$ cat src/rtl/dso_cap_pkg.sv
// Shared types and helpers for the DSO capture engine.
// Holds the FSM state type, default geometry and ring-pointer arithmetic.
package dso_cap_pkg;

    typedef enum logic [2:0] {
        IDLE,
        PRE,
        WAIT,
        POST,
        DONE
    } state_t;

    localparam int DEF_RCH_W  = 1;
    localparam int DEF_NCH    = 1 << DEF_RCH_W;
    localparam int DEF_CH_W   = 8;
    localparam int DEF_DEPTH  = 1 << 18;
    localparam int DEF_ADDR_W = $clog2(DEF_DEPTH);
    localparam int DEF_DECI_W = 16;

    function automatic int rch_w(input int nch);
        return (nch > 1) ? $clog2(nch) : 1;
    endfunction

    // Ring pointer add; aw = 32 gives a full-width mask.
    function automatic logic [31:0] ptr_add(
        input logic [31:0] a,
        input logic [31:0] b,
        input int          aw
    );
        logic [31:0] mask;
        mask = (32'd1 << aw) - 32'd1;
        return (a + b) & mask;
    endfunction

endpackage

$ cat src/rtl/dso_deci_cnt.sv
// Decimation counter: one strobe every deci+1 clocks.
// Synchronous clear restarts the count so a new capture is phase-aligned.
module dso_deci_cnt #(
    parameter int DECI_W = 16
) (
    input  logic              clk,
    input  logic              rst,
    input  logic              clr,
    input  logic [DECI_W-1:0] deci,
    output logic              stb
);

    logic [DECI_W-1:0] cnt;

    // >= keeps the count bounded if deci is lowered mid-interval
    assign stb = (cnt >= deci);

    always_ff @(posedge clk) begin
        if (rst || clr) begin
            cnt <= '0;
        end else if (stb) begin
            cnt <= '0;
        end else begin
            cnt <= cnt + 1'b1;
        end
    end

endmodule

$ cat src/rtl/dso_capture.sv
// Acquisition engine: decimated ring-buffer capture into SRAM with
// pre/post trigger windows and write-priority sample readback.
module dso_capture
    import dso_cap_pkg::*;
#(
    parameter int NCH    = DEF_NCH,
    parameter int CH_W   = DEF_CH_W,
    parameter int ADDR_W = DEF_ADDR_W,
    parameter int DECI_W = DEF_DECI_W
) (
    input  logic                  clk,
    input  logic                  rst,
    input  logic                  arm,
    input  logic                  abort,
    input  logic [DECI_W-1:0]     deci,
    input  logic [ADDR_W-1:0]     pre_len,
    input  logic [ADDR_W-1:0]     post_len,
    input  logic                  trig,
    input  logic [NCH*CH_W-1:0]   din,
    output logic [ADDR_W-1:0]     mem_addr,
    output logic [NCH*CH_W-1:0]   mem_wdata,
    output logic                  mem_we,
    output logic                  mem_re,
    input  logic [NCH*CH_W-1:0]   mem_rdata,
    input  logic                  rd_req,
    input  logic [rch_w(NCH)-1:0] rd_ch,
    input  logic [7:0]            rd_step,
    output logic [CH_W-1:0]       rd_data,
    output logic                  rd_valid,
    output logic                  busy,
    output logic                  trig_seen,
    output logic                  done,
    output logic [ADDR_W-1:0]     trig_addr
);

    localparam int RCH_W = rch_w(NCH);

    state_t state, state_n;

    logic              stb;
    logic              trig_q;
    logic              edge_hit;
    logic              wr;
    logic              rd;
    logic              pend;
    logic              pre_hit;
    logic              post_hit;
    logic [ADDR_W-1:0] wptr;
    logic [ADDR_W-1:0] rptr;
    logic [ADDR_W-1:0] cnt;
    logic [ADDR_W-1:0] post_eff;
    logic [ADDR_W-1:0] pre_eff;
    logic [ADDR_W-1:0] trig_base;
    logic [ADDR_W:0]   len_sum;
    logic [7:0]        step_eff;
    logic [RCH_W-1:0]  ch_q;
    logic [CH_W-1:0]   ch_sel;

    dso_deci_cnt #(
        .DECI_W(DECI_W)
    ) u_deci (
        .clk (clk),
        .rst (rst),
        .clr (arm),
        .deci(deci),
        .stb (stb)
    );

    assign busy     = (state == PRE) || (state == WAIT) || (state == POST);
    assign wr       = busy && stb && !rst;
    assign rd       = pend && !wr && !abort && !rst;
    assign edge_hit = stb && trig && !trig_q;

    assign post_eff = (post_len == '0) ? ADDR_W'(1) : post_len;
    assign len_sum  = {1'b0, pre_len} + {1'b0, post_eff};
    // Overflowing windows give up pre samples; ~post_eff == depth-1-post
    assign pre_eff  = len_sum[ADDR_W] ? ~post_eff : pre_len;
    assign step_eff = (rd_step == 8'd0) ? 8'd1 : rd_step;

    assign pre_hit  = (cnt >= pre_eff) || (stb && (cnt + 1'b1) >= pre_eff);
    assign post_hit = stb && ((cnt + 1'b1) >= post_eff);
    // A one-sample post window finishes straight from WAIT
    assign trig_base = (state == WAIT) ? wptr : trig_addr;

    assign mem_we    = wr;
    assign mem_re    = rd;
    assign mem_addr  = wr ? wptr : rptr;
    assign mem_wdata = wr ? din : '0;

    always_comb begin
        ch_sel = '0;
        for (int i = 0; i < NCH; i++) begin
            if (int'(ch_q) == i) begin
                ch_sel = mem_rdata[i*CH_W +: CH_W];
            end
        end
    end

    always_ff @(posedge clk) begin
        if (rst) begin
            state <= IDLE;
        end else begin
            state <= state_n;
        end
    end

    always_comb begin
        state_n = state;
        if (abort) begin
            state_n = IDLE;
        end else if (arm) begin
            state_n = PRE;
        end else begin
            unique case (state)
                PRE:     if (pre_hit) state_n = WAIT;
                WAIT:    if (edge_hit) state_n = (post_eff == ADDR_W'(1)) ? DONE : POST;
                POST:    if (post_hit) state_n = DONE;
                default: state_n = state;
            endcase
        end
    end

    always_ff @(posedge clk) begin
        if (rst) begin
            trig_q    <= 1'b0;
            wptr      <= '0;
            rptr      <= '0;
            cnt       <= '0;
            done      <= 1'b0;
            trig_seen <= 1'b0;
            trig_addr <= '0;
            pend      <= 1'b0;
            ch_q      <= '0;
            rd_data   <= '0;
            rd_valid  <= 1'b0;
        end else begin
            if (stb) trig_q <= trig;
            if (wr) wptr <= ADDR_W'(ptr_add(32'(wptr), 32'd1, ADDR_W));

            rd_valid <= rd;
            if (rd) begin
                rd_data <= ch_sel;
                rptr    <= ADDR_W'(ptr_add(32'(rptr), 32'(step_eff), ADDR_W));
            end

            if (abort) begin
                pend <= 1'b0;
            end else if (rd) begin
                pend <= 1'b0;
            end else if (rd_req && !pend) begin
                pend <= 1'b1;
                ch_q <= rd_ch;
            end

            if (abort) begin
                done <= 1'b0;
            end else if (arm) begin
                cnt       <= '0;
                done      <= 1'b0;
                trig_seen <= 1'b0;
            end else begin
                unique case (state)
                    PRE:  if (stb) cnt <= cnt + 1'b1;
                    POST: if (stb) cnt <= cnt + 1'b1;
                    WAIT: begin
                        if (edge_hit) begin
                            cnt       <= ADDR_W'(1);
                            trig_seen <= 1'b1;
                            trig_addr <= wptr;
                        end
                    end
                    default: cnt <= cnt;
                endcase
                if (state_n == DONE && state != DONE) begin
                    done <= 1'b1;
                    rptr <= ADDR_W'(ptr_add(32'(trig_base),
                                            32'(~pre_eff) + 32'd1, ADDR_W));
                end
            end
        end
    end

endmodule

$ cat config.mk
export PLATFORM = asap7
export DESIGN_NAME = dso_capture
export DESIGN_NICKNAME = d
export VERILOG_FILES = /design/src/rtl/dso_cap_pkg.sv /design/src/rtl/dso_deci_cnt.sv /design/src/rtl/dso_capture.sv
export SDC_FILE = /design/constraint.sdc
export NUM_CORES = 1
export LEC_CHECK = 0
export ABC_AREA = 1
export BUFFER_PORTS_ARGS = -buffer_cell BUFx3_ASAP7_75t_R
export CAP_MARGIN = 0
export CORE_MARGIN = 0.5
export CORE_UTILIZATION = 43
export CORNER = TC
export DETAILED_ROUTE_END_ITERATION = 8
export PLACE_DENSITY = 0.74
export SLEW_MARGIN = 20
export SYNTH_ARGS = -nofsm -noshare
export SYNTH_HDL_FRONTEND = slang
export SYNTH_SLANG_ARGS = --single-unit
$ cat constraint.sdc
# times in ps, capacitances in fF
create_clock -name clk -period 1740 [get_ports clk]
set_input_delay 348 -clock clk [delete_from_list [all_inputs] [get_ports clk]]
set_output_delay 348 -clock clk [all_outputs]
set_load 5 [all_outputs]
$ cat asap7_excerpts/config.mk
# Excerpt of asap7/config.mk
# The design's config.mk overrides what is set with ?=.
export DONT_USE_CELLS          = *x1p*_ASAP7* *xp*_ASAP7*
export DONT_USE_CELLS          += SDF* ICG*
export MIN_ROUTING_LAYER       ?= M2
export MIN_CLK_ROUTING_LAYER   ?= M4
export MAX_ROUTING_LAYER       ?= M7
$ cat asap7_excerpts/tech.lef
# Excerpt of asap7/lef/asap7_tech_1x_201209.lef
LAYER M2
  TYPE ROUTING ;
  DIRECTION HORIZONTAL ;
  WIDTH 0.018 ;
  PITCH 0.045 0.036 ;
END M2
LAYER M3
  TYPE ROUTING ;
  DIRECTION VERTICAL ;
  PITCH 0.036 ;
  WIDTH 0.018 ;
END M3
LAYER M4
  TYPE ROUTING ;
  DIRECTION HORIZONTAL ;
  PITCH 0.048 ;
  WIDTH 0.024 ;
END M4
LAYER M5
  TYPE ROUTING ;
  DIRECTION VERTICAL ;
  PITCH 0.048 ;
  WIDTH 0.024 ;
END M5
LAYER M6
  TYPE ROUTING ;
  DIRECTION HORIZONTAL ;
  PITCH 0.064 ;
  WIDTH 0.032 ;
END M6
LAYER M7
  TYPE ROUTING ;
  DIRECTION VERTICAL ;
  PITCH 0.064 ;
  WIDTH 0.032 ;
  TYPE ROUTING ;
  DIRECTION VERTICAL ;
END M7
# Excerpt of asap7/lef/asap7sc7p5t_28_R_1x_220121a.lef
SITE asap7sc7p5t
  CLASS CORE ;
  SIZE 0.054 BY 0.270 ;
END asap7sc7p5t
$ cat asap7_excerpts/setRC.tcl
# Excerpt of asap7/setRC.tcl
# kohm/um and fF/um, for estimates until the routed wires are extracted.
set_layer_rc -layer M2 -resistance 4.62311E-02 -capacitance 1.84542E-01
set_layer_rc -layer M3 -resistance 3.63251E-02 -capacitance 1.53955E-01
set_layer_rc -layer M4 -resistance 2.03083E-02 -capacitance 1.89434E-01
set_layer_rc -layer M5 -resistance 1.93005E-02 -capacitance 1.71593E-01
set_layer_rc -layer M6 -resistance 1.18619E-02 -capacitance 1.76146E-01
set_layer_rc -layer M7 -resistance 1.25311E-02 -capacitance 1.47030E-01
set_wire_rc -signal -resistance 3.23151E-02 -capacitance 1.73323E-01
set_wire_rc -clock -resistance 5.13971E-02 -capacitance 1.44549E-01
$ cat asap7_excerpts/cells.lib
/* Parts of the Liberty data used for synthesis and timing (excerpt, values as in the source). It
   holds, for a selection of cell families, the type with the most instances after synthesis of the
   first run. It also covers part of the worst setup path after layout of the first run. Delay
   tables are given for some arcs of that path, cut to the rows and columns near its slews and
   loads. The other tables are samples, cut to their first index points. All files have the units
   and conditions of the first. Other cells, attributes and tables are omitted. */
/* asap7/lib/NLDM/asap7sc7p5t_AO_RVT_TT_nldm_211120.lib.gz */
library (asap7sc7p5t_AO_RVT_TT_nldm_211120) {
  delay_model : table_lookup;
  capacitive_load_unit (1,ff);
  leakage_power_unit : "1pW";
  time_unit : "1ps";
  voltage_unit : "1V";
  nom_temperature : 25;
  nom_voltage : 0.7;
  operating_conditions (PVT_0P7V_25C) {
    process : 1;
    temperature : 25;
    voltage : 0.7;
  }
  cell (AOI21x1_ASAP7_75t_R) {
    area : 0.11664;
    leakage_power () {
      value : 126.959;
    }
    pin (Y) {
      direction : output;
      function : "(!A1 * !B) + (!A2 * !B)";
    }
    pin (A1) {
      direction : input;
      capacitance : 1.11252;
    }
    pin (A2) {
      direction : input;
      capacitance : 0.963289;
    }
    pin (B) {
      direction : input;
      capacitance : 1.13437;
    }
  }
}
/* asap7/lib/NLDM/asap7sc7p5t_INVBUF_RVT_TT_nldm_220122.lib.gz */
library (asap7sc7p5t_INVBUF_RVT_TT_nldm_211120) {
  lu_table_template (delay_template_7x7_x1) {
    variable_1 : input_net_transition;
    variable_2 : total_output_net_capacitance;
  }
  cell (BUFx3_ASAP7_75t_R) {
    area : 0.08748;
    pin (Y) {
      direction : output;
      function : "A";
      timing () {
        related_pin : "A";
        timing_sense : positive_unate;
        timing_type : combinational;
        cell_rise (delay_template_7x7_x1) {
          index_1 ("10, 20");
          index_2 ("23.04, 46.08, 92.16");
          values ( \
            "46.9681, 77.5072, 138.462", \
            "50.1283, 80.6707, 141.619" \
          );
        }
      }
    }
    pin (A) {
      direction : input;
      capacitance : 0.62959;
    }
  }
  cell (INVx1_ASAP7_75t_R) {
    area : 0.04374;
    leakage_power () {
      value : 51.1588;
    }
    pin (Y) {
      direction : output;
      function : "!A";
      timing () {
        related_pin : "A";
        timing_sense : negative_unate;
        timing_type : combinational;
        cell_fall (delay_template_7x7_x1) {
          index_1 ("10, 20, 40, 80, 160, 320");
          index_2 ("0.72, 1.44, 2.88, 5.76");
          values ( \
            "7.71302, 10.1596, 14.8368, 24.1492", \
            "10.1061, 13.3743, 18.4017, 27.697", \
            "13.269, 17.8226, 24.5832, 35.049", \
            "17.3575, 23.7179, 33.1966, 47.1425", \
            "22.5185, 31.2389, 44.3655, 63.7283", \
            "28.6074, 40.4989, 58.5851, 85.3283" \
          );
        }
      }
    }
    pin (A) {
      direction : input;
      capacitance : 0.619928;
    }
  }
}
/* asap7/lib/NLDM/asap7sc7p5t_OA_RVT_TT_nldm_211120.lib.gz */
library (asap7sc7p5t_OA_RVT_TT_nldm_211120) {
  lu_table_template (delay_template_7x7_x1) {
    variable_1 : input_net_transition;
    variable_2 : total_output_net_capacitance;
  }
  cell (OAI21x1_ASAP7_75t_R) {
    area : 0.11664;
    pin (Y) {
      direction : output;
      function : "(!A1 * !A2) + (!B)";
      timing () {
        related_pin : "A1";
        timing_sense : negative_unate;
        timing_type : combinational;
        cell_rise (delay_template_7x7_x1) {
          index_1 ("10, 20");
          index_2 ("0.72, 1.44, 2.88, 5.76");
          values ( \
            "11.8486, 14.727, 20.4185, 31.5702", \
            "14.9952, 18.023, 23.7343, 34.8714" \
          );
        }
      }
    }
    pin (A1) {
      direction : input;
      capacitance : 1.1124;
    }
    pin (A2) {
      direction : input;
      capacitance : 0.952497;
    }
    pin (B) {
      direction : input;
      capacitance : 1.25069;
    }
  }
}
/* asap7/lib/NLDM/asap7sc7p5t_SEQ_RVT_TT_nldm_220123.lib */
library (asap7sc7p5t_SEQ_RVT_TT_nldm_220123) {
  power_lut_template (passive_power_template_7x1) {
    variable_1 : input_transition_time;
  }
  cell (DFFHQNx1_ASAP7_75t_R) {
    area : 0.2916;
    leakage_power () {
      value : 229.737;
    }
    pin (QN) {
      direction : output;
      function : "IQN";
    }
    pin (CLK) {
      direction : input;
      capacitance : 0.474736;
      internal_power () {
        when : "(!D * !QN)";
        fall_power (passive_power_template_7x1) {
          index_1 ("5, 10");
          values ( \
            "0.573837, 0.570405" \
          );
        }
      }
    }
    pin (D) {
      direction : input;
      capacitance : 0.558822;
    }
    ff (IQN,IQNN) {
      clocked_on : "CLK";
      next_state : "!D";
    }
  }
}
/* asap7/lib/NLDM/asap7sc7p5t_SIMPLE_RVT_TT_nldm_211120.lib.gz */
library (asap7sc7p5t_SIMPLE_RVT_TT_nldm_211120) {
  lu_table_template (delay_template_7x7_x1) {
    variable_1 : input_net_transition;
    variable_2 : total_output_net_capacitance;
  }
  cell (NAND2x1_ASAP7_75t_R) {
    area : 0.08748;
    leakage_power () {
      value : 91.2355;
    }
    pin (Y) {
      direction : output;
      function : "(!A) + (!B)";
      timing () {
        related_pin : "B";
        timing_sense : negative_unate;
        timing_type : combinational;
        cell_fall (delay_template_7x7_x1) {
          index_1 ("10, 20");
          index_2 ("0.72, 1.44, 2.88");
          values ( \
            "8.14373, 10.2745, 14.4145", \
            "10.2158, 13.1088, 17.7457" \
          );
        }
      }
    }
    pin (A) {
      direction : input;
      capacitance : 0.990183;
    }
    pin (B) {
      direction : input;
      capacitance : 0.990331;
    }
  }
  cell (NOR2x1_ASAP7_75t_R) {
    area : 0.08748;
    leakage_power () {
      value : 82.0628;
    }
    pin (Y) {
      direction : output;
      function : "(!A * !B)";
    }
    pin (A) {
      direction : input;
      capacitance : 1.00136;
    }
    pin (B) {
      direction : input;
      capacitance : 1.01718;
    }
  }
}
==> After elaboration in Yosys (flattened, before gate mapping) <==
Index checks and enable logic that the tools add are counted.
{ "totals": {"ff_bits": 105, "input_bits": 99, "output_inout_bits": 66, "wordCells": 95} }
{ "classes": {"addsub": 7, "magnitude_cmp": 4, "eq_ne": 8, "muxes": 25, "n_bitwise": 5, "reduce_logical": 33} }
{ "op_table": {"columns": ["operator", "count"], "rows": [
  ["$mux W18", 11],
  ["$add A18 B1 Y18 const B", 3],
  ["$ge A18 B18 Y1", 3],
  ["$not A18 Y18", 2],
  ["$pmux W18 S2", 1],
  ["$add A18 B18 Y19", 1],
  ["$add A18 B18 Y18", 1],
  ["$add A18 B8 Y18", 1],
  ["$eq A18 B1 Y1 const B", 1],
  ["$logic_not A18 Y1", 1],
  ["$mux W3", 6],
  ["$add A16 B1 Y16 const B", 1],
  ["$ge A16 B16 Y1", 1],
  ["$mux W16", 1],
  ["$mux W8", 2],
  ["$logic_and A1 B1 Y1", 11],
  ["$pmux W3 S3", 1],
  ["$logic_not A8 Y1", 1],
  ["$reduce_and A4 Y1", 2],
  ["$eq A3 B2 Y1 const B", 2],
  ["$ne A3 B3 Y1 const B", 2],
  ["$reduce_and A3 Y1", 2],
  ["$reduce_or A3 Y1", 2],
  ["$logic_not A1 Y1", 5],
  ["other kinds (9)", 18]
]} }

==> Logic depth before layout (Yosys ltp) <==
Gate-level depths: netlist of the first run.
{ "depth": {"word_depth": 16, "mapped_depth": 28, "mapped_depth_nobuf": 24} }

==> Hierarchy <==
A second synthesis of the first run with hierarchy kept.
{ "hier_totals": {"hier_cells": 1526, "hier_area_um2": 169.653} }
{ "modules_own_cells": {"columns": ["mod", "n_inst", "cells_each", "area_per_inst_um2"], "rows": [
  ["dso_capture", 1, 1378, 149.926],
  ["dso_deci_cnt", 1, 148, 19.727]
]} }

==> Worst setup path after synthesis of the first run <==
OpenSTA, ideal clock, no wires.
{ "synth_path": {"kind": "input to output", "startpoint": "input deci[7]", "endpoint": "output mem_wdata[10]", "t_arrival_ps": 670.2, "t_required_ps": 1392.0, "path_slack_ps": 721.8, "path_stages": 14, "cell_sequence": "XOR2x2 -> INVx1 -> OR3x1 -> AO21x1 -> OAI21x1 -> AOI21x1 -> OAI21x1 -> NAND2x1 -> NAND2x1 -> AND3x1 -> BUFx2 -> BUFx2 -> BUFx2 -> AND2x2"} }
{ "synth_via": {"elab_chain_len": 4} }
{ "synth_rtl": {"columns": ["item", "line", "rtl"], "rows": [
  ["start: declaration", "dso_capture.sv:15", "input logic [DECI_W-1:0] deci,"],
  ["$ge A16 B16 Y1", "dso_deci_cnt.sv:16", "assign stb = (cnt >= deci);"],
  ["$logic_and A1 B1 Y1 (2 in series)", "dso_capture.sv:70", "assign wr = busy && stb && !rst;"],
  ["via mem_we", "dso_capture.sv:22", "output logic mem_we,"],
  ["$mux W16", "dso_capture.sv:88", "assign mem_wdata = wr ? din : '0;"],
  ["end: declaration", "dso_capture.sv:21", "output logic [NCH*CH_W-1:0] mem_wdata,"]
]} }
The timed path passes the listed nets, and every way through them passes these cells.

==> Final worst setup path of the first run <==
{ "layout_path": {"startpoint": "input deci[7]", "endpoint": "output mem_addr[0]"} }
{ "layout_via": {"elab_chain_len": 4} }
{ "layout_rtl": {"columns": ["item", "line", "rtl"], "rows": [
  ["$ge A16 B16 Y1", "dso_deci_cnt.sv:16", null],
  ["$logic_and A1 B1 Y1 (2 in series)", "dso_capture.sv:70", null],
  ["$mux W18", "dso_capture.sv:87", "assign mem_addr = wr ? wptr : rptr;"],
  ["end: declaration", "dso_capture.sv:20", "output logic [ADDR_W-1:0] mem_addr,"]
]} }
No other way between the ends.

==> Use of the excerpt's cells after synthesis of the first run <==
{ "synth_cell_usage": {"columns": ["cell_type", "count", "total_area_um2"], "rows": [
  ["INVx1", 273, 11.941],
  ["NAND2x1", 200, 17.496],
  ["NOR2x1", 180, 15.746],
  ["AOI21x1", 135, 15.746],
  ["DFFHQNx1", 105, 30.618],
  ["OAI21x1", 95, 11.081],
  ["BUFx3", 13, 1.137],
  ["types not in the excerpt (34)", 597, 67.330],
  ["total", 1598, 171.096]
]} }

==> Cell delays on the worst setup path of the routed design of the first run <==
With extracted wires. A load is pins plus wire; the timer also models wire resistance, so a delay can differ from the table's value at that load.
{ "layout_launch": {"kind": "input to output", "input_arrival_ps": 348.0} }
{ "layout_path_arcs": {"columns": ["cell_type", "pins", "edges", "input_wire_delay_ps", "input_transition_ps", "load_cap_fF", "arc_delay_ps"], "rows": [
  ["BUFx3", "A -> Y", "fall -> fall", 0.0, 0.1, 2.17, 16.0],
  ["XOR2x2", "B -> Y", "fall -> rise", 0.2, 9.8, 1.34, 33.9],
  ["INVx1", "A -> Y", "rise -> fall", 0.1, 12.5, 0.62, 7.9],
  ["OR3x1", "A -> Y", "fall -> fall", 0.0, 7.7, 0.67, 26.0],
  ["AO21x1", "B -> Y", "fall -> fall", 0.1, 11.5, 1.17, 24.3],
  ["OAI21x1", "A1 -> Y", "fall -> rise", 0.1, 13.4, 1.54, 16.1],
  ["AOI21x1", "A2 -> Y", "rise -> fall", 0.3, 21.5, 1.01, 12.1],
  ["OAI21x1", "A2 -> Y", "fall -> rise", 0.1, 14.5, 1.10, 14.4],
  ["NAND2x1", "B -> Y", "rise -> fall", 0.1, 18.2, 1.02, 11.0],
  ["NAND2x1", "B -> Y", "fall -> rise", 0.1, 12.4, 10.25, 47.3],
  ["AND3x1", "A -> Y", "rise -> rise", 3.3, 102.8, 0.89, 41.1],
  ["BUFx3", "A -> Y", "rise -> rise", 0.1, 17.2, 50.32, 64.6],
  ["INVx1", "A -> Y", "rise -> fall", 13.6, 176.4, 3.79, 51.9],
  ["AO21x1", "A2 -> Y", "fall -> fall", 0.2, 64.7, 1.04, 33.9],
  ["BUFx3", "A -> Y", "fall -> fall", 0.1, 13.3, 5.12, 24.5]
]} }
{ "layout_path_end": {"t_arrival_ps": 791.7, "t_required_ps": 1392.0, "path_slack_ps": 600.3} }

==> reports/qor.json, run 1 <==
{
  "grt_pass1_vias": 11789,
  "syn_nets": 1698,
  "grt_max_degree": 69,
  "number_of_unique_standard_cell_types_used_by_synthesis": 41,
  "cellPowerDensity_nw_per_um2": 1090,
  "ff_latch_area_um2": 30.6,
  "most-common-layout-cells": "272 x INVx1_ASAP7_75t_R, 200 x NAND2x1_ASAP7_75t_R, 180 x NOR2x1_ASAP7_75t_R",
  "num_io_pins": 165,
  "hold_path_class": "flip-flop to flip-flop",
  "worstSkewPairLatency_ps": 71,
  "achievable-frequency_ghz": 0.877,
  "ctsRootBufferMaster": "BUFx4_ASAP7_75t_R",
  "core.rowCount": 73,
  "result_of_the_run": "finished, final reports clean",
  "count_of_pins_over_their_slew_limit": 0,
  "layout_setup_ws_ps": 600,
  "worst_ir_drop_vdd_v": 0.000519,
  "grt_setup_unrepaired": "no",
  "viasPerCell": 6.96,
  "p_total_mw": 0.203,
  "die-height_um": 20.9,
  "holdCritStartpoint": "wptr[12]$_SDFFE_PP0P_",
  "number_of_drc_markers_after_the_initial_detailed_route_iteration": 170,
  "routed_wirelength_um": 3470,
  "mostFrequentLayoutCell": "INVx1_ASAP7_75t_R",
  "number_of_storage_elements_in_the_synthesis_netlist": 105,
  "clock_pin_slew_on_the_worst_setup_and_hold_paths_ps": 32,
  "timing_worst_setup_path_type": "input pin to output port",
  "cts-htree-levels": 3,
  "worst_pin_slew_ps": 200,
  "design.final.nets": 1812,
  "netlist_area_um2": 171,
  "routabilityCongestion": 0.583,
  "max_cap_viol_count": 0,
  "design.die.area_um2": 439,
  "synth_area_per_cell_um2": 0.107,
  "relSlewSlack_pct": 37.6,
  "placeableCoreArea_um2": 392,
  "overflow": 0,
  "ctsHoldBuffers": 0,
  "drive_above_1_share_pct": 26.0,
  "start_util_pct": 43.7,
  "count_of_antenna_diodes_in_the_layout": 0,
  "cts_buffer_depth": 2,
  "cts-buffers-inserted": 9,
  "drtAntennaViolNets": 0,
  "ctsResizeCount": 0,
  "finalCritPeriodShare_pct": 65.5,
  "critPathMaxFanout": 64,
  "synthesis.yosys.warnings": 1,
  "timing.setup.tns_ps": 0,
  "detailroute.via_count": 12960,
  "synth_cells": 1598,
  "finish_stage_setup_viols": 0,
  "cellLeakagePower_nw": 169,
  "finalHoldViolations": 0,
  "worst_setup_path_startpoint": "deci[7]",
  "critical_path_endpoint_category": "output port",
  "worst_clock_skew_ps": 6.35,
  "multi_input_area_um2": 122,
  "die_width_um": 20.9,
  "post-route-min-period_ps": 1140,
  "port_buffers": 164,
  "launch_point_of_the_worst_reg_to_reg_path": "cnt[1]$_SDFFE_PP0P_",
  "clock_tree_from_tritoncts": "built",
  "area_growth_pct": 9.10,
  "cp.arrival_ps": 792,
  "place_hpwl_um": 2910,
  "post_drt_wl_per_cell_um": 1.86,
  "cts_num_sinks": 105,
  "ys_seq_area_share_pct": 17.9,
  "grt_usage_pct": 9.59,
  "filler_instances": 2061,
  "post_cts.repair.setup_buffers": 0,
  "place_ws_ps": 595,
  "drt_pre_antenna_iters": 4,
  "grt_pass1_wl_um": 5510,
  "crit_required_ps": 1392,
  "drcViolationCount": 0,
  "startpoint_type": "input pin"
}
[cells by family after synthesis]
| family | synth area share, % |
|---|---|
| AO/OA/AOI/OAI | 27.2 |
| XOR/XNOR | 8.22 |
| adder cells (fa/ha/maj) | 0.349 |
| buffers and inverters | 10.9 |
| flip-flops | 17.9 |
| AND/OR/NAND/NOR | 35.4 |
[through the flow]
| step | hold WS (ps) | std cells | utilization [%] | instance area [um2] |
|---|---|---|---|---|
| floorplan | 63.3 | 1598 | - | 171 |
| global placement | 65.3 | 1847 | 47.0 | 184 |
| detailed placement | 65.6 | 1847 | 47.0 | 184 |
| CTS | 65.3 | 1863 | 47.7 | 187 |
| global route | 68.5 | 1863 | 47.7 | 187 |
| finish | 65.2 | 1863 | 47.7 | 187 |
[worst paths after layout]
check                          end  slack (ps)  cells after the start
max                    mem_addr[0]         600                     15
min          wptr[12]$_SDFFE_PP0P_          65                      2
max reg2reg    rptr[15]$_SDFF_PP0_        1090                     21
min reg2reg  wptr[12]$_SDFFE_PP0P_          65                      2
[synthesized netlist by cell type]
library cell            n  area [um2]
BUFx4f_ASAP7_75t_R      7       0.816
NAND2x1_ASAP7_75t_R   200        17.5
XNOR2x2_ASAP7_75t_R    19        3.05
OR4x1_ASAP7_75t_R       1       0.102
OR3x1_ASAP7_75t_R      15        1.31
FAx1_ASAP7_75t_R        1       0.204
INVx3_ASAP7_75t_R       1      0.0729
NOR2x2_ASAP7_75t_R     12        1.75
OA21x2_ASAP7_75t_R     45        4.59
NAND2x2_ASAP7_75t_R    16        2.33
AO22x1_ASAP7_75t_R      7       0.919
AOI21x1_ASAP7_75t_R   135        15.7
BUFx2_ASAP7_75t_R      38        2.77
OA22x2_ASAP7_75t_R      3       0.437
AND3x1_ASAP7_75t_R     77        6.74
AND2x2_ASAP7_75t_R     69        6.04
XOR2x1_ASAP7_75t_R      6        1.05
AND5x1_ASAP7_75t_R      2       0.233
OA211x2_ASAP7_75t_R    24        2.80
AO21x1_ASAP7_75t_R    104        9.10
MAJx2_ASAP7_75t_R       3       0.394
BUFx3_ASAP7_75t_R      13        1.14
OAI22x1_ASAP7_75t_R     4       0.583
AO32x1_ASAP7_75t_R      1       0.117
AOI22x1_ASAP7_75t_R     4       0.583
NOR2x1_ASAP7_75t_R    180        15.7
AOI221x1_ASAP7_75t_R    1       0.204
OAI21x1_ASAP7_75t_R    95        11.1
NOR3x1_ASAP7_75t_R     12        1.92
INVx1_ASAP7_75t_R     273        11.9
AOI211x1_ASAP7_75t_R    1       0.175
DFFHQNx1_ASAP7_75t_R  105        30.6
AND4x1_ASAP7_75t_R      5       0.510
AO221x1_ASAP7_75t_R     1       0.146
BUFx12f_ASAP7_75t_R     2       0.525
BUFx6f_ASAP7_75t_R      8        1.17
INVx2_ASAP7_75t_R       5       0.292
XNOR2x1_ASAP7_75t_R     2       0.350
OR2x2_ASAP7_75t_R       2       0.175
XOR2x2_ASAP7_75t_R     60        9.62
NAND3x1_ASAP7_75t_R    39        6.25
[sequential cells by signal, indices dropped and copies added (netlist names), 3 cells and up]
| register | count |
|---|---|
| u_deci.cnt | 16 |
| state | 3 |
| cnt | 18 |
| rptr | 18 |
| rd_data | 8 |
| trig_addr | 18 |
| wptr | 18 |
[metal layers]
| layer | vias up | wire, um | part of all wire [%] | global-route usage (%) |
|---|---|---|---|---|
| M1 | 5303 | - | - | - |
| M2 | 6895 | 1460 | 42 | 24.7 |
| M3 | 703 | 1570 | 45 | 18.2 |
| M4 | 59 | 372 | 11 | 2.02 |
| M5 | 0 | 61 | 1.8 | 1.72 |
| M6 | 0 | 0 | 0 | 0 |
| M7 | - | 0 | 0 | 0 |
[power breakdown]
group          internal (mW)  switching (mW)  total [mW]
sequential            0.0725         0.00207      0.0746
combinational         0.0313          0.0472      0.0786
clock                 0.0234          0.0266      0.0500
total                  0.127          0.0759       0.203
[cell type report]
type / instances / share of cell area, %
inverter: 279 / 6.60
multi-input combinational: 1146 / 65.2
timing repair buffer: 171 / 8.01
sequential: 105 / 16.4
clock buffer: 12 / 1.02
tap: 146 / 2.28
clock inverter: 4 / 0.453
[worst max-delay path: stages]
cell                 delay (ps)
BUFx3_ASAP7_75t_R            16
XOR2x2_ASAP7_75t_R           34
INVx1_ASAP7_75t_R             8
OR3x1_ASAP7_75t_R            26
AO21x1_ASAP7_75t_R           24
OAI21x1_ASAP7_75t_R          16
AOI21x1_ASAP7_75t_R          12
OAI21x1_ASAP7_75t_R          14
NAND2x1_ASAP7_75t_R          11
NAND2x1_ASAP7_75t_R          47
AND3x1_ASAP7_75t_R           41
BUFx3_ASAP7_75t_R            65
INVx1_ASAP7_75t_R            52
AO21x1_ASAP7_75t_R           34
BUFx3_ASAP7_75t_R            25
Power figures use the tool's default switching activity.
==> run 2, diff against run 1 <==
--- a/config.mk
+++ b/config.mk
@@ -5,7 +5,7 @@
 export SDC_FILE = /design/constraint.sdc
 export NUM_CORES = 1
 export LEC_CHECK = 0
-export ABC_AREA = 1
+export ABC_AREA = 0
 export BUFFER_PORTS_ARGS = -buffer_cell BUFx3_ASAP7_75t_R
 export CAP_MARGIN = 0
 export CORE_MARGIN = 0.5
==> constraint.sdc (replaced) <==
# times in ps, capacitances in fF
create_clock -name clk -period 1120 [get_ports clk]
set_input_delay 224 -clock clk [delete_from_list [all_inputs] [get_ports clk]]
set_output_delay 224 -clock clk [all_outputs]
set_load 5 [all_outputs]
==> reports/qor.json, run 2 <==
{
  "result_of_the_run": "finished, final reports clean",
  "worst_pin_slew_ps": 184,
  "netlist_area_um2": 146,
  "cts-buffers-inserted": 9,
  "synth.most_common_cell": "INVx1_ASAP7_75t_R",
  "synth_area_per_cell_um2": 0.119,
  "filler_instances": 1729,
  "grt_pass1_vias": 10341,
  "syn_nets": 1322,
  "cp.arrival_ps": 681,
  "ctsHoldBuffers": 0,
  "synth_top_area_share_pct": 21.0,
  "worst_setup_path_startpoint": "deci[1]",
  "grt_max_degree": 71,
  "core.rowCount": 68,
  "drive_above_1_share_pct": 45.5,
  "die_width_um": 19.4,
  "number_of_storage_elements_in_the_synthesis_netlist": 105,
  "die-height_um": 19.4,
  "num_io_pins": 165,
  "cts_buffer_depth": 2,
  "hold_path_class": "flip-flop to flip-flop",
  "cellLeakagePower_nw": 161,
  "launch_point_of_the_worst_reg_to_reg_path": "cnt[0]$_SDFFE_PP0P_",
  "grt_pass1_wl_um": 5070,
  "rr_endpoint": "rptr[14]$_SDFF_PP0_",
  "cellPowerDensity_nw_per_um2": 1550,
  "relSlewSlack_pct": 42.6,
  "post_synth_xor_area_fraction_pct": 10.1,
  "placeableCoreArea_um2": 337,
  "worst_case_register_to_register_setup_slack_ps": 361,
  "finish_stage_setup_viols": 0,
  "finalCritPeriodShare_pct": 80.8,
  "ctsRootBufferMaster": "BUFx4_ASAP7_75t_R",
  "synth.area.top_cells": "DFFHQNx1_ASAP7_75t_R 21%, XNOR2x2_ASAP7_75t_R 7.2%, NAND2x1_ASAP7_75t_R 5.3%",
  "placed_insts": 1447,
  "count_of_pins_over_their_slew_limit": 0,
  "grt_usage_pct": 10.1,
  "area_growth_pct": 10.3,
  "max_cap_viol_count": 0,
  "post_drt_wl_per_cell_um": 2.19,
  "cts_num_sinks": 105,
  "dominantRegCellSynth": "DFFHQNx1_ASAP7_75t_R",
  "startpoint_type": "input pin",
  "drt_pre_antenna_iters": 4,
  "synthesis.yosys.warnings": 1,
  "achievable-frequency_ghz": 1.11,
  "cts-htree-levels": 3,
  "timing.setup.tns_ps": 0,
  "worst_clock_skew_ps": 5.89,
  "design.die.area_um2": 376,
  "netlist.top_cell.by_area": "DFFHQNx1_ASAP7_75t_R",
  "critPathMaxFanout": 36,
  "critical_path_endpoint_category": "output port",
  "worstSkewPairLatency_ps": 70,
  "port_buffers": 164,
  "clock_pin_slew_on_the_worst_setup_and_hold_paths_ps": 31,
  "grt_setup_unrepaired": "no",
  "post_cts.repair.setup_buffers": 0,
  "drcViolationCount": 0,
  "synth_cells": 1222,
  "length_in_cells_of_the_worst_reg_to_reg_path": 14,
  "mostFrequentLayoutCell": "BUFx3_ASAP7_75t_R",
  "count_of_antenna_diodes_in_the_layout": 0,
  "synthAdderAreaFrac_pct": 4.11,
  "routabilityCongestion": 0.587,
  "crit_required_ps": 896,
  "viasPerCell": 7.79,
  "start_util_pct": 43.2,
  "post-route-min-period_ps": 905,
  "detailroute.via_count": 11399,
  "post_synth_and_or_nand_nor_area_fraction_pct": 29.0,
  "number_of_drc_markers_after_the_initial_detailed_route_iteration": 234,
  "overflow": 0,
  "finalHoldViolations": 0,
  "worst_ir_drop_vdd_v": 0.000624,
  "timing_worst_setup_path_type": "input pin to output port",
  "most-common-layout-cells": "169 x BUFx3_ASAP7_75t_R, 111 x INVx1_ASAP7_75t_R, 105 x DFFHQNx1_ASAP7_75t_R",
  "number_of_unique_standard_cell_types_used_by_synthesis": 43,
  "stdcell_count": 1463,
  "combinational_family_with_the_most_area_after_synthesis": "simple AND/OR/NAND/NOR gates",
  "place_hpwl_um": 2500,
  "synth_compound_gate_area_share_pct": 28.1,
  "async_flop_share_pct": 0,
  "ctsResizeCount": 0,
  "synthTopCellsByCount": "112 x INVx1_ASAP7_75t_R, 105 x DFFHQNx1_ASAP7_75t_R, 89 x NAND2x1_ASAP7_75t_R",
  "drtAntennaViolNets": 0,
  "routed_wirelength_um": 3200,
  "critPathCapture": "mem_addr[7]",
  "design.final.nets": 1422,
  "ys_seq_area_share_pct": 21.0,
  "clock_tree_from_tritoncts": "built"
}
run 2: kinds of logic (layout without fill, tap and decap cells):
kind of cell	after synthesis	count (layout)
AND/OR/NAND/NOR	462	462
flip-flops	105	105
adder cells (fa/ha/maj)	45	45
XOR/XNOR	92	92
AO/OA/AOI/OAI	326	326
buffers and inverters	192	297
run 2: how the worst min path moves through the flow:
stage | cells past startpoint | startpoint | slack (ps) | to
after floorplan | 1 | done$_SDFFE_PP0P_ | 52 | done$_SDFFE_PP0P_
after global placement | 1 | rd_data[7]$_SDFFE_PP0P_ | 58 | rd_data[7]$_SDFFE_PP0P_
after detailed placement | 1 | rd_data[2]$_SDFFE_PP0P_ | 58 | rd_data[2]$_SDFFE_PP0P_
after CTS | 1 | rd_data[4]$_SDFFE_PP0P_ | 58 | rd_data[4]$_SDFFE_PP0P_
after global routing | 1 | rd_data[4]$_SDFFE_PP0P_ | 59 | rd_data[4]$_SDFFE_PP0P_
final | 1 | rd_data[4]$_SDFFE_PP0P_ | 57 | rd_data[4]$_SDFFE_PP0P_
run 2: metrics by stage:
| stage | hold WS [ps] | area (um2) | worst slack, ps | total power, mW | util [%] |
|---|---|---|---|---|---|
| 5_1_grt | 58.7 | 161 | 200 | 0.256 | 47.6 |
| 2_1_floorplan | 51.6 | 146 | 321 | 0.171 | - |
| 3_5_place_dp | 57.8 | 158 | 189 | 0.187 | 46.9 |
| 3_3_place_gp | 58.1 | 158 | 195 | 0.186 | 46.9 |
| 4_1_cts | 58.1 | 161 | 223 | 0.250 | 47.6 |
| 6_report | 57.0 | 161 | 215 | 0.249 | 47.6 |
run 2: worst max-delay path, cell delays in order:
cell                 delay, ps
BUFx3_ASAP7_75t_R           14
AO22x1_ASAP7_75t_R          24
AO22x1_ASAP7_75t_R          25
AO22x1_ASAP7_75t_R          26
AO21x1_ASAP7_75t_R          21
OA211x2_ASAP7_75t_R         36
OA31x2_ASAP7_75t_R          44
OR3x1_ASAP7_75t_R           65
INVx1_ASAP7_75t_R           56
BUFx3_ASAP7_75t_R           63
NAND2x1_ASAP7_75t_R         17
OA21x2_ASAP7_75t_R          22
BUFx3_ASAP7_75t_R           24
run 2: layer usage:
metal	global-route usage, %	up-vias	wire (um)	share of wire, %
M7	0	-	0	0
M6	0	0	0	0
M5	2.03	0	66	2.1
M4	1.91	70	296	9.2
M3	19.7	671	1500	47
M2	25.7	6162	1340	42
M1	-	4496	-	-
run 2: cell type report:
type	instances	area, um2	share of cell area (%)
tap	136	3.97	2.47
clock buffer	11	1.33	0.827
inverter	112	4.91	3.06
multi-input combinational	925	104	64.8
sequential	105	30.6	19.1
timing repair buffer	169	14.8	9.21
clock inverter	5	0.948	0.590
run 2: power by group:
part           total [mW]  switching [mW]  internal, mW
registers           0.112         0.00106         0.111
clock network      0.0670          0.0418        0.0251
logic              0.0702          0.0352        0.0348
